<file path="config.mk">
export PLATFORM = asap7
export DESIGN_NAME = ctrl_em_seq
export DESIGN_NICKNAME = d
export VERILOG_FILES = /design/src/rtl/ctrl_em_seq.sv
export SDC_FILE = /design/constraint.sdc
export NUM_CORES = 1
export LEC_CHECK = 0
export BUFFER_PORTS_ARGS = -buffer_cell BUFx3_ASAP7_75t_R
export CAP_MARGIN = 20
export CORE_ASPECT_RATIO = 1.1
export CORE_UTILIZATION = 45
export CORNER = TC
export CTS_CLUSTER_DIAMETER = 40
export CTS_CLUSTER_SIZE = 25
export DETAILED_ROUTE_END_ITERATION = 7
export PLACE_DENSITY = 0.73
export SYNTH_ARGS = -nofsm -noshare
export SYNTH_HDL_FRONTEND = slang
export SYNTH_SLANG_ARGS = --single-unit
</file>
<file path="constraint.sdc">
# times in ps, capacitances in fF
create_clock -name clk -period 270 [get_ports clk]
set_input_delay 0 -clock clk [delete_from_list [all_inputs] [get_ports clk]]
set_output_delay 0 -clock clk [all_outputs]
set_load 1 [all_outputs]
</file>
<file path="src/rtl/ctrl_em_seq.sv">
// ctrl_em_seq: execute-to-memory control register with a multi-cycle FPU sequencer (falling-edge clocked).
// Define CTRL_EM_STALL_CNT_EN to add the StallCnt output (count of stalled cycles, wraps at 2^32).
module ctrl_em_seq #(
    parameter int unsigned MUL_LAT  = 3,
    parameter int unsigned DIV_LAT  = 12,
    parameter int unsigned SQRT_LAT = 16
) (
    input  logic        clk,
    input  logic        reset,
    input  logic        clear,
    input  logic        RegWriteE,
    input  logic        FRegWriteE,
    input  logic        MemWriteE,
    input  logic        ResultSrcE,
    input  logic [1:0]  JmpE,
    input  logic        FPUEnableE,
    input  logic [2:0]  Fun3E,
    input  logic [6:0]  Fun7E,
    input  logic [4:0]  RdE,
    output logic        RegWriteM,
    output logic        FRegWriteM,
    output logic        MemWriteM,
    output logic        ResultSrcM,
    output logic [1:0]  JmpM,
    output logic [2:0]  Fun3M,
    output logic [4:0]  RdM,
    output logic        StallE,
    output logic        FpuBusy
`ifdef CTRL_EM_STALL_CNT_EN
    ,
    output logic [31:0] StallCnt
`endif
);

    typedef enum logic {IDLE = 1'b0, BUSY = 1'b1} state_e;

    state_e     state_q;
    logic [5:0] cnt_q;
    logic       busy_q;
    logic       regw_q, fregw_q, memw_q, rsrc_q;
    logic [1:0] jmp_q;
    logic [2:0] fun3_q;
    logic [4:0] rd_q;

    logic [5:0] lat;
    logic       mc;
    logic       capture;

    always_comb begin
        case (Fun7E)
            7'b0001000: lat = 6'(MUL_LAT);
            7'b0001100: lat = 6'(DIV_LAT);
            7'b0101100: lat = 6'(SQRT_LAT);
            default:    lat = 6'd1;
        endcase
        mc = FPUEnableE && (lat > 6'd1);
        // E reaches M either as a plain op from IDLE or as the finishing op from BUSY
        capture = !clear && ((state_q == IDLE) ? !mc : (cnt_q == '0));
        StallE  = reset && !clear && ((state_q == IDLE) ? mc : (cnt_q != '0));
    end

    always_ff @(negedge clk or negedge reset) begin
        if (!reset) begin
            state_q <= IDLE;
            cnt_q   <= '0;
            busy_q  <= 1'b0;
            regw_q  <= 1'b0;
            fregw_q <= 1'b0;
            memw_q  <= 1'b0;
            rsrc_q  <= 1'b0;
            jmp_q   <= '0;
            fun3_q  <= '0;
            rd_q    <= '0;
        end else begin
            regw_q  <= capture && RegWriteE;
            fregw_q <= capture && FRegWriteE;
            memw_q  <= capture && MemWriteE;
            rsrc_q  <= capture && ResultSrcE;
            jmp_q   <= capture ? JmpE  : '0;
            fun3_q  <= capture ? Fun3E : '0;
            rd_q    <= capture ? RdE   : '0;
            case (state_q)
                IDLE: begin
                    if (!clear && mc) begin
                        state_q <= BUSY;
                        busy_q  <= 1'b1;
                        cnt_q   <= lat - 6'd2;
                    end
                end
                BUSY: begin
                    if (clear || cnt_q == '0) begin
                        state_q <= IDLE;
                        busy_q  <= 1'b0;
                        cnt_q   <= '0;
                    end else begin
                        cnt_q <= cnt_q - 6'd1;
                    end
                end
            endcase
        end
    end

`ifdef CTRL_EM_STALL_CNT_EN
    logic [31:0] stall_cnt_q;

    always_ff @(negedge clk or negedge reset) begin
        if (!reset) begin
            stall_cnt_q <= '0;
        end else if (StallE) begin
            stall_cnt_q <= stall_cnt_q + 32'd1;
        end
    end

    assign StallCnt = stall_cnt_q;
`endif

    assign RegWriteM  = regw_q;
    assign FRegWriteM = fregw_q;
    assign MemWriteM  = memw_q;
    assign ResultSrcM = rsrc_q;
    assign JmpM       = jmp_q;
    assign Fun3M      = fun3_q;
    assign RdM        = rd_q;
    assign FpuBusy    = busy_q;

endmodule
</file>
# Word level (Yosys, flattened, before mapping)
# Cells that the tools add are included.
# word_totals
register_bits	22
inputBits	25
output_inout_bits	16
word_cells	49
# op_classes
add_sub_neg	2
order_cmp	1
eq_ne	5
muxes	15
n_bitwise	1
reduce_logical	15
# ops
op	n
$pmux W5 S3	1
$eq A7 B4 Y1 const B	2
$mux W6	2
$pmux W6 S2	1
$logic_and A1 B1 Y1	9
$eq A7 B6 Y1 const B	1
$gt A6 B1 Y1 const B	1
$logic_not A6 Y1	1
$mux W1	6
$reduce_bool A6 Y1	1
$sub A6 B1 Y6 const B	1
$sub A6 B2 Y6 const B	1
$mux W5	1
$ne A2 B1 Y1 const B	2
$pmux W1 S2	2
$mux W3	1
$logic_not A1 Y1	2
$mux W2	1
$reduce_and A2 Y1	1
$logic_or A1 B1 Y1	1
$not A1 Y1	1

# Logic depth before layout (Yosys ltp)
# Gate-level depths: netlist of run 1.
# depth
ltp_word	8
mapped_depth	6

==> metrics, run 1 <==
Pleak=18.5 nW; Power Total=0.000240 W; sw power=0.0000936 W; num rows=22; Design Area, Final=24.3 µm²; Syn-to-layout area delta=55.3%; Seq pwr share=34.7%; Hold Path Class=in -> out; Async SR Flop Fraction=100%; Worst slew margin=79.3%; clock buffer depth=2; Power Density=9860 nW/µm²; Remaining Overflow, GRT=0; Place WS=-45.8 ps; Mapped Avg Cell Area=0.150 µm²; Clock Pin Slew Worst Setup and Hold Paths=16 ps; worst-margin pin slew=66.1 ps; CP Capture Type=output port; post-synthesis sequential area ratio=53.3%; DRT antenna net count=0; Mapped Area=15.6 µm²; CTS tree=done; die area=62.4 µm²; Buf+Inv Stages, Crit Path=1; ranking of synthesized cells by area=DFFASRHQNx1, AND2x2, INVx1; Yosys top cell area share=53.3%; GP Congestion=0.480; fin util=73.5%; final setup margin=-114 ps; Cells after DPL=221; top cells by count, synth=INVx1, DFFASRHQNx1, AND2x2, AND3x1, AOI21x1; CP Class=reg -> out; insertion delay to the later sink of the worst-skew pair=64 ps; Fin Clk Skew=7.16 ps; Combinational Power Share=32.0%; die width=7.62 µm; PortBufs=40; Final #Nets=230; share of cells above drive strength 1=43.3%; CP peak stage delay=65 ps; vias in the first global route=1334; clk root buf=BUFx2; maximum vdd drop=6.68 mV; slowest stage cell, crit path=DFFASRHQNx1; M3 wire length=170 µm; Synth Register Bits=22; Post-DP Area=23.0 µm²; post-synth cell types=25; Synth Flop Type=DFFASRHQNx1; Syn Inst Count=104; Initial DRT Pass Iterations=2; Crit path max-delay family=flip-flops; Clock Sinks=22; clock power share=33.3%; crit path DAT=384 ps; Routed WL=319 µm; maximum fanout along the worst path=3; Die Y-Extent=8.18 µm; most common cell in the netlist=INVx1; length of routed wiring on M2=92 µm; Initial Utilization=47.4%; FILL cells=187; vias=1267; multi-input logic area=6.55 µm²; Synth area leader=DFFASRHQNx1; sw frac=39.1%; H-tree levels=1; final non-filler cell total=247; # setup viols final=16; Vias/cell=5.13; internal power=0.000146 W; crit path cell chain=AND3x4 -> AOI21x1 -> AO31x2 -> AND3x1 -> BUFx3; pin count of the biggest net entering global routing=24; failing checks=negative setup slack; first-pass GRT wire length=529 µm; MaxCap Viol Count=0; I/O pins=41; RSZ-0062 raised after global routing=yes; dpl hpwl=255 µm; Core Box Area=33.0 µm²; DRT iter0 DRCs=30; M4 Wirelength=34 µm; Resized Gates After CTS=0; CTS Buf Count=3; Slew Viols, Final=0; outcome=finished, violations left; DR top layer=M5; n_diodes=0; type of origin of the critical path=flip-flop; Syn. warnings=1; Register Area=8.34 µm²; Crit path required time=270 ps; GRT Util Overall=6.56%; wire per inst=1.29 µm; # DRC=0; endpoints failing hold=0
## worst paths after layout
kind,from,end,slack [ps],cells past startpoint
min in group asynchronous,reset,Fun3M[1],75,1
worst min-delay path,clear,StallE,52,4
worst min register to register,FpuBusy,FpuBusy,59,1
worst max-delay path,cnt_q[2],StallE,-114,5
worst max register to register,cnt_q[5],RdM[4],26,6
max in group asynchronous,reset,cnt_q[4],172,1
## cells in the final DEF, fill, tap and decap left out
master / synthesis / final
BUFx3: 2 / 56
INVx1: 24 / 45
DFFASRHQNx1: 22 / 22
TIEHIx1: 1 / 22
AND2x4: 0 / 10
AND2x2: 17 / 7
AND3x1: 6 / 6
AOI21x1: 5 / 5
AO21x1: 4 / 4
NOR2x2: 3 / 3
AO32x1: 3 / 3
BUFx2: 0 / 3
OR2x2: 2 / 2
NAND2x1: 2 / 2
AND3x4: 1 / 1
INVx3: 1 / 1
AND5x2: 1 / 1
NAND2x2: 1 / 1
AOI22x1: 1 / 1
AO22x1: 1 / 1
NOR2x1: 1 / 1
AO22x2: 1 / 1
AO221x2: 1 / 1
OR3x1: 1 / 1
AO221x1: 1 / 1
AND4x1: 1 / 1
AO31x2: 1 / 1
## registers in the layout (all words and copies together) (netlist names)
| register | flops |
|---|---|
| FpuBusy | 1 |
| cnt_q | 6 |
| MemWriteM | 1 |
| Fun3M | 3 |
| JmpM | 2 |
| FRegWriteM | 1 |
| ResultSrcM | 1 |
| RdM | 5 |
| RegWriteM | 1 |
| state_q | 1 |
## timing repair
action                                  CTS  global route
pin swaps                                 0             0
setup buffers                             1             1
endpoints found under the setup margin   16            16
hold buffers                              0             0
## worst register-to-register path, delay by kind of cell, from the launching register on
kind / cells / stage delay [ps]
buf+inv: 1 / 20
compound gates: 2 / 39
simple gates: 3 / 103
flops: 1 / 60
## cells by family (layout without fill, tap and decap cells)
kind of cell,count (synthesis),in the layout,synth area share (%)
and+or+nand+nor,36,36,23.8
other,1,22,0.280
DFF,22,22,53.3
AOI/OAI and AO/OA,18,18,14.4
buffers and inverters,27,105,8.29
## area by class of cell
| cell class | count | share of cell area, % |
|---|---|---|
| sequential | 22 | 34.3 |
| multi-input combinational | 54 | 27.0 |
| timing repair buffer | 56 | 20.2 |
| tap | 44 | 5.28 |
| inverter | 24 | 4.44 |
| clock inverter | 22 | 3.96 |
| tie | 22 | 3.96 |
| clock buffer | 3 | 0.900 |
## through the flow
stage | hold WS, ps | TNS (ps)
after floorplan | 13.7 | -90.8
after global placement | 51.7 | -728
after detailed placement | 52.1 | -803
after CTS | 52.1 | -315
after global routing | 53.4 | -432
final | 51.6 | -310
## power by group through the flow
stage	Sequential (W)	Combinational, W	Clock, W
2_1_floorplan	0.0000871	0.0000390	0.0000194
3_3_place_gp	0.0000844	0.0000727	0.0000194
3_5_place_dp	0.0000846	0.0000740	0.0000194
4_1_cts	0.0000833	0.0000754	0.0000797
5_1_grt	0.0000834	0.0000800	0.0000884
6_report	0.0000831	0.0000766	0.0000799
## routing by layer
| metal | vias to the layer above | track usage [%] |
|---|---|---|
| M1 | 505 | - |
| M2 | 645 | 11.1 |
| M3 | 87 | 14.2 |
| M4 | 30 | 3.44 |
| M5 | 0 | 3.26 |
| M6 | 0 | 0 |
| M7 | - | 0 |
(Power assumes the default switching activity.)
==> run 2, diff against run 1 <==
--- a/config.mk
+++ b/config.mk
@@ -13,6 +13,7 @@
 export CTS_CLUSTER_DIAMETER = 40
 export CTS_CLUSTER_SIZE = 25
 export DETAILED_ROUTE_END_ITERATION = 7
+export MAX_ROUTING_LAYER = M5
 export PLACE_DENSITY = 0.73
 export SYNTH_ARGS = -nofsm -noshare
 export SYNTH_HDL_FRONTEND = slang
==> metrics, run 2 (synthesis gave the netlist of run 1 again) <==
failing checks=negative setup slack; Routed WL=305 µm; Initial Utilization=47.4%; Die Y-Extent=8.18 µm; setup TNS=-298 ps; DRT antenna net count=0; endpoints failing hold=0; Pleak=18.7 nW; die width=7.62 µm; M3 wire length=154 µm; clock power share=33.0%; num rows=22; vias=1269; Seq pwr share=34.9%; clk root buf=BUFx2; Hold Path Class=in -> out; Crit path max-delay family=flip-flops; RSZ-0062 raised after global routing=yes; length of routed wiring on M2=96 µm; CP Class=reg -> out; maximum fanout along the worst path=3; CTS Buf Count=3; Core Box Area=33.0 µm²; # setup viols final=16; Buf+Inv Stages, Crit Path=1; Top reg by flops=cnt_q; Remaining Overflow, GRT=0; share of cells above drive strength 1=43.6%; CP peak stage delay=65 ps; H-tree levels=1; pin count of the biggest net entering global routing=24; Power Density=9790 nW/µm²; Initial DRT Pass Iterations=2; M4 Wirelength=32 µm; crit path DAT=380 ps; Crit path required time=270 ps; first-pass GRT wire length=515 µm; max FFs per register=6; I/O pins=41; most frequent cells in the layout=BUFx3, INVx1, DFFASRHQNx1, TIEHIx1, AND2x4; DR top layer=M5; insertion delay to the later sink of the worst-skew pair=64 ps; MaxCap Viol Count=0; PortBufs=40; final setup margin=-110 ps; Slew Viols, Final=0; vias in the first global route=1319; FILL cells=191; sw frac=38.8%; internal power=0.000146 W; Combinational Power Share=32.1%; Syn-to-layout area delta=55.8%; Clock Pin Slew Worst Setup and Hold Paths=15 ps; Design Area, Final=24.4 µm²; crit path cell chain=AND3x4 -> AOI21x1 -> AO31x2 -> AND3x1 -> BUFx3; Final #Nets=231; Vias/cell=5.12; dpl hpwl=247 µm; CP Capture Type=output port; GRT Util Overall=8.24%; fin util=73.8%; worst hold margin=53.8 ps; clock buffer depth=2; # DRC=0; worst-margin pin slew=66.5 ps; slowest stage cell, crit path=DFFASRHQNx1; Fin Clk Skew=7.48 ps; type of origin of the critical path=flip-flop; Worst slew margin=79.2%; Clock Sinks=22; Post-DP Area=23.0 µm²; Place WS=-43.8 ps; commonest non-fill, non-tap cell in the layout=BUFx3; DRT iter0 DRCs=39; GP Congestion=0.526; outcome=finished, violations left; Resized Gates After CTS=0; n_diodes=0; CTS tree=done; die area=62.4 µm²; maximum vdd drop=6.81 mV; wire per inst=1.23 µm; sw power=0.0000925 W
[run 2: metrics by stage]
| stage | total power (W) | std cells |
|---|---|---|
| finish | 0.000239 | 248 |
| global route | 0.000251 | 248 |
| CTS | 0.000238 | 246 |
| detailed placement | 0.000178 | 221 |
| global placement | 0.000176 | 221 |
| floorplan | 0.000145 | 125 |
[run 2: layer usage]
metal  vias up  GRT usage [%]
M4          26           3.11
M5           0           3.33
M3          81           13.2
M2         655           11.4
M6           0              -
M7           -              -
M1         507              -
[run 2: final timing paths]
check / startpoint / to / slack (ps) / depth (start not counted)
setup / recovery: cnt_q[2] / StallE / -110 / 5
hold / removal: clear / StallE / 54 / 4
setup reg to reg: cnt_q[1] / RdM[4] / 13 / 7
hold reg to reg: FpuBusy / FpuBusy / 59 / 1
max in group asynchronous: reset / cnt_q[3] / 172 / 1
min in group asynchronous: reset / Fun3M[1] / 75 / 1
[run 2: power by group through the flow]
stage	combinational, W	clock, W	sequential, W
CTS	0.0000754	0.0000797	0.0000832
detailed placement	0.0000740	0.0000194	0.0000844
global route	0.0000800	0.0000874	0.0000836
finish	0.0000766	0.0000789	0.0000832
global placement	0.0000727	0.0000194	0.0000844
floorplan	0.0000390	0.0000194	0.0000871
[run 2: final cells by class]
type | instances | area (µm²) | share of cell area (%)
tie | 22 | 0.962 | 3.95
clock buffer | 3 | 0.219 | 0.897
sequential | 22 | 8.34 | 34.2
inverter | 24 | 1.08 | 4.43
timing repair buffer | 57 | 4.99 | 20.5
clock inverter | 22 | 0.962 | 3.95
multi-input combinational | 54 | 6.55 | 26.9
tap | 44 | 1.28 | 5.26
[run 2: what timing repair did]
item,CTS,global route
pin swaps,0,2
setup buffers,1,2
hold buffers,0,0
endpoints found under the setup margin,16,16
[run 2: tightest hold or removal path, stage by stage]
cell and delay [ps]:
BUFx3 14, INVx3 7, AND3x1 15, BUFx3 17
==> run 3, diff against run 2 <==
--- a/config.mk
+++ b/config.mk
@@ -10,11 +10,13 @@
 export CORE_ASPECT_RATIO = 1.1
 export CORE_UTILIZATION = 45
 export CORNER = TC
+export CTS_BUF_LIST = BUFx8_ASAP7_75t_R
 export CTS_CLUSTER_DIAMETER = 40
 export CTS_CLUSTER_SIZE = 25
 export DETAILED_ROUTE_END_ITERATION = 7
 export MAX_ROUTING_LAYER = M5
-export PLACE_DENSITY = 0.73
+export PLACE_DENSITY_LB_ADDON = 0.25
 export SYNTH_ARGS = -nofsm -noshare
 export SYNTH_HDL_FRONTEND = slang
 export SYNTH_SLANG_ARGS = --single-unit
+export TNS_END_PERCENT = 1
==> metrics, run 3 (synthesis gave the netlist of run 1 again) <==
Syn-to-layout area delta=53.5%; Worst slew margin=79.5%; n_diodes=0; clk root buf=BUFx8; failing checks=negative setup slack; end of the critical path=StallE; share of cells above drive strength 1=43.3%; GRT Util Overall=7.90%; Design Area, Final=24.0 µm²; CP Capture Type=output port; crit path DAT=375 ps; Clock Pin Slew Worst Setup and Hold Paths=10 ps; FF-to-FF setup slack=32 ps; length of routed wiring on M2=89 µm; endpoints failing hold=0; Pleak=18.1 nW; Slew Viols, Final=0; maximum fanout along the worst path=2; Core Box Area=33.0 µm²; slowest stage cell, crit path=DFFASRHQNx1; Power Density=11100 nW/µm²; Remaining Overflow, GRT=0; FILL cells=186; max FFs per register=6; outcome=finished, violations left; first-pass GRT wire length=497 µm; MaxCap Viol Count=0; worst-margin pin slew=65.7 ps; die area=62.4 µm²; Cells after DPL=221; multi-input logic area=5.96 µm²; GP Congestion=0.526; dpl hpwl=243 µm; Routed WL=289 µm; Resized Gates After CTS=0; Final #Nets=229; Register Area=8.34 µm²; worst hold margin=51.5 ps; vias=1209; Top reg by flops=cnt_q; wire per inst=1.17 µm; I/O pins=41; CP peak stage delay=62 ps; Clock Sinks=22; CTS Buf Count=3; CTS tree=done; Reg-to-Reg Start=state_q; maximum vdd drop=7.77 mV; Initial Utilization=47.4%; crit path launch=cnt_q[4]; Fin Clk Skew=4.14 ps; Vias/cell=4.89; Post-DP Area=22.4 µm²; cells on worst reg2reg path=7; final setup margin=-105 ps; DRT iter0 DRCs=20; most frequent cells in the layout=BUFx3, INVx1, DFFASRHQNx1, TIEHIx1, AND2x2; final non-filler cell total=247; crit path cell chain=AND3x4 -> AOI21x1 -> AO31x2 -> AND3x1 -> BUFx3; RSZ-0062 raised after global routing=yes; Hold Path Class=in -> out; clock buffer depth=2; hold_buf cts=0; M3 wire length=144 µm; num rows=22; H-tree levels=1; Power Total=0.000266 W; insertion delay to the later sink of the worst-skew pair=61 ps; Crit path required time=270 ps; pin count of the biggest net entering global routing=24; vias in the first global route=1253; CP Class=reg -> out; commonest non-fill, non-tap cell in the layout=BUFx3; Die Y-Extent=8.18 µm; Initial DRT Pass Iterations=2; Place WS=-43.5 ps; PortBufs=40; die width=7.62 µm; # DRC=0; type of origin of the critical path=flip-flop; M4 Wirelength=31 µm; # setup viols final=16; capturing point of the worst reg2reg path=cnt_q[2]; DRT antenna net count=0
[run 3: changes by cell type in the layout (fill, tap and decap cells not counted)]
| cell | delta |
|---|---|
| BUFx3 | -2 |
| BUFx8 | +3 |
| BUFx2 | -3 |
| AND2x2 | +10 |
| AND2x4 | -10 |
| INVx4 | +1 |
[run 3: area by class of cell]
type	count	area share [%]
clock buffer	3	2.19
multi-input combinational	54	24.8
tap	44	5.34
inverter	24	4.49
tie	22	4.01
timing repair buffer	55	20.0
clock inverter	23	4.37
sequential	22	34.7
[run 3: worst max-delay path: cells and delay by family, from the launching register on]
kind	cells	cell delay, ps
buf+inv	1	18
simple gates	2	60
compound gates	2	40
flops	1	62
[run 3: per-stage QoR]
stage,util (%),TNS [ps]
floorplan,-,-108
global placement,67.8,-606
detailed placement,67.8,-656
CTS,72.7,-256
global route,72.7,-333
finish,72.7,-245
[run 3: how the worst min path moves through the flow]
stage,from,to,slack (ps),cells past startpoint
2_1_floorplan,reset,StallE,14,1
3_3_place_gp,clear,StallE,52,4
3_5_place_dp,clear,StallE,52,4
4_1_cts,clear,StallE,52,4
5_1_grt,clear,StallE,53,4
6_report,clear,StallE,52,4
[run 3: repair_timing]
action / CTS / global route
gates cloned: 0 / 0
endpoints found under the setup margin: 16 / 16
setup buffers: 1 / 0
pin swaps: 0 / 0
endpoints found under the hold margin: 0 / 0
[run 3: per-layer routing]
metal	GRT usage, %	vias up	share of wire (%)
M1	-	504	-
M2	10.3	596	31
M3	12.5	79	50
M4	3.31	30	11
M5	3.66	0	8.3
M6	-	0	0
M7	-	-	0
[run 3: report_power, final]
| group | switching, W | internal (W) |
|---|---|---|
| clock network | 0.0000585 | 0.0000536 |
| logic | 0.0000323 | 0.0000383 |
| registers | 0.00000452 | 0.0000788 |
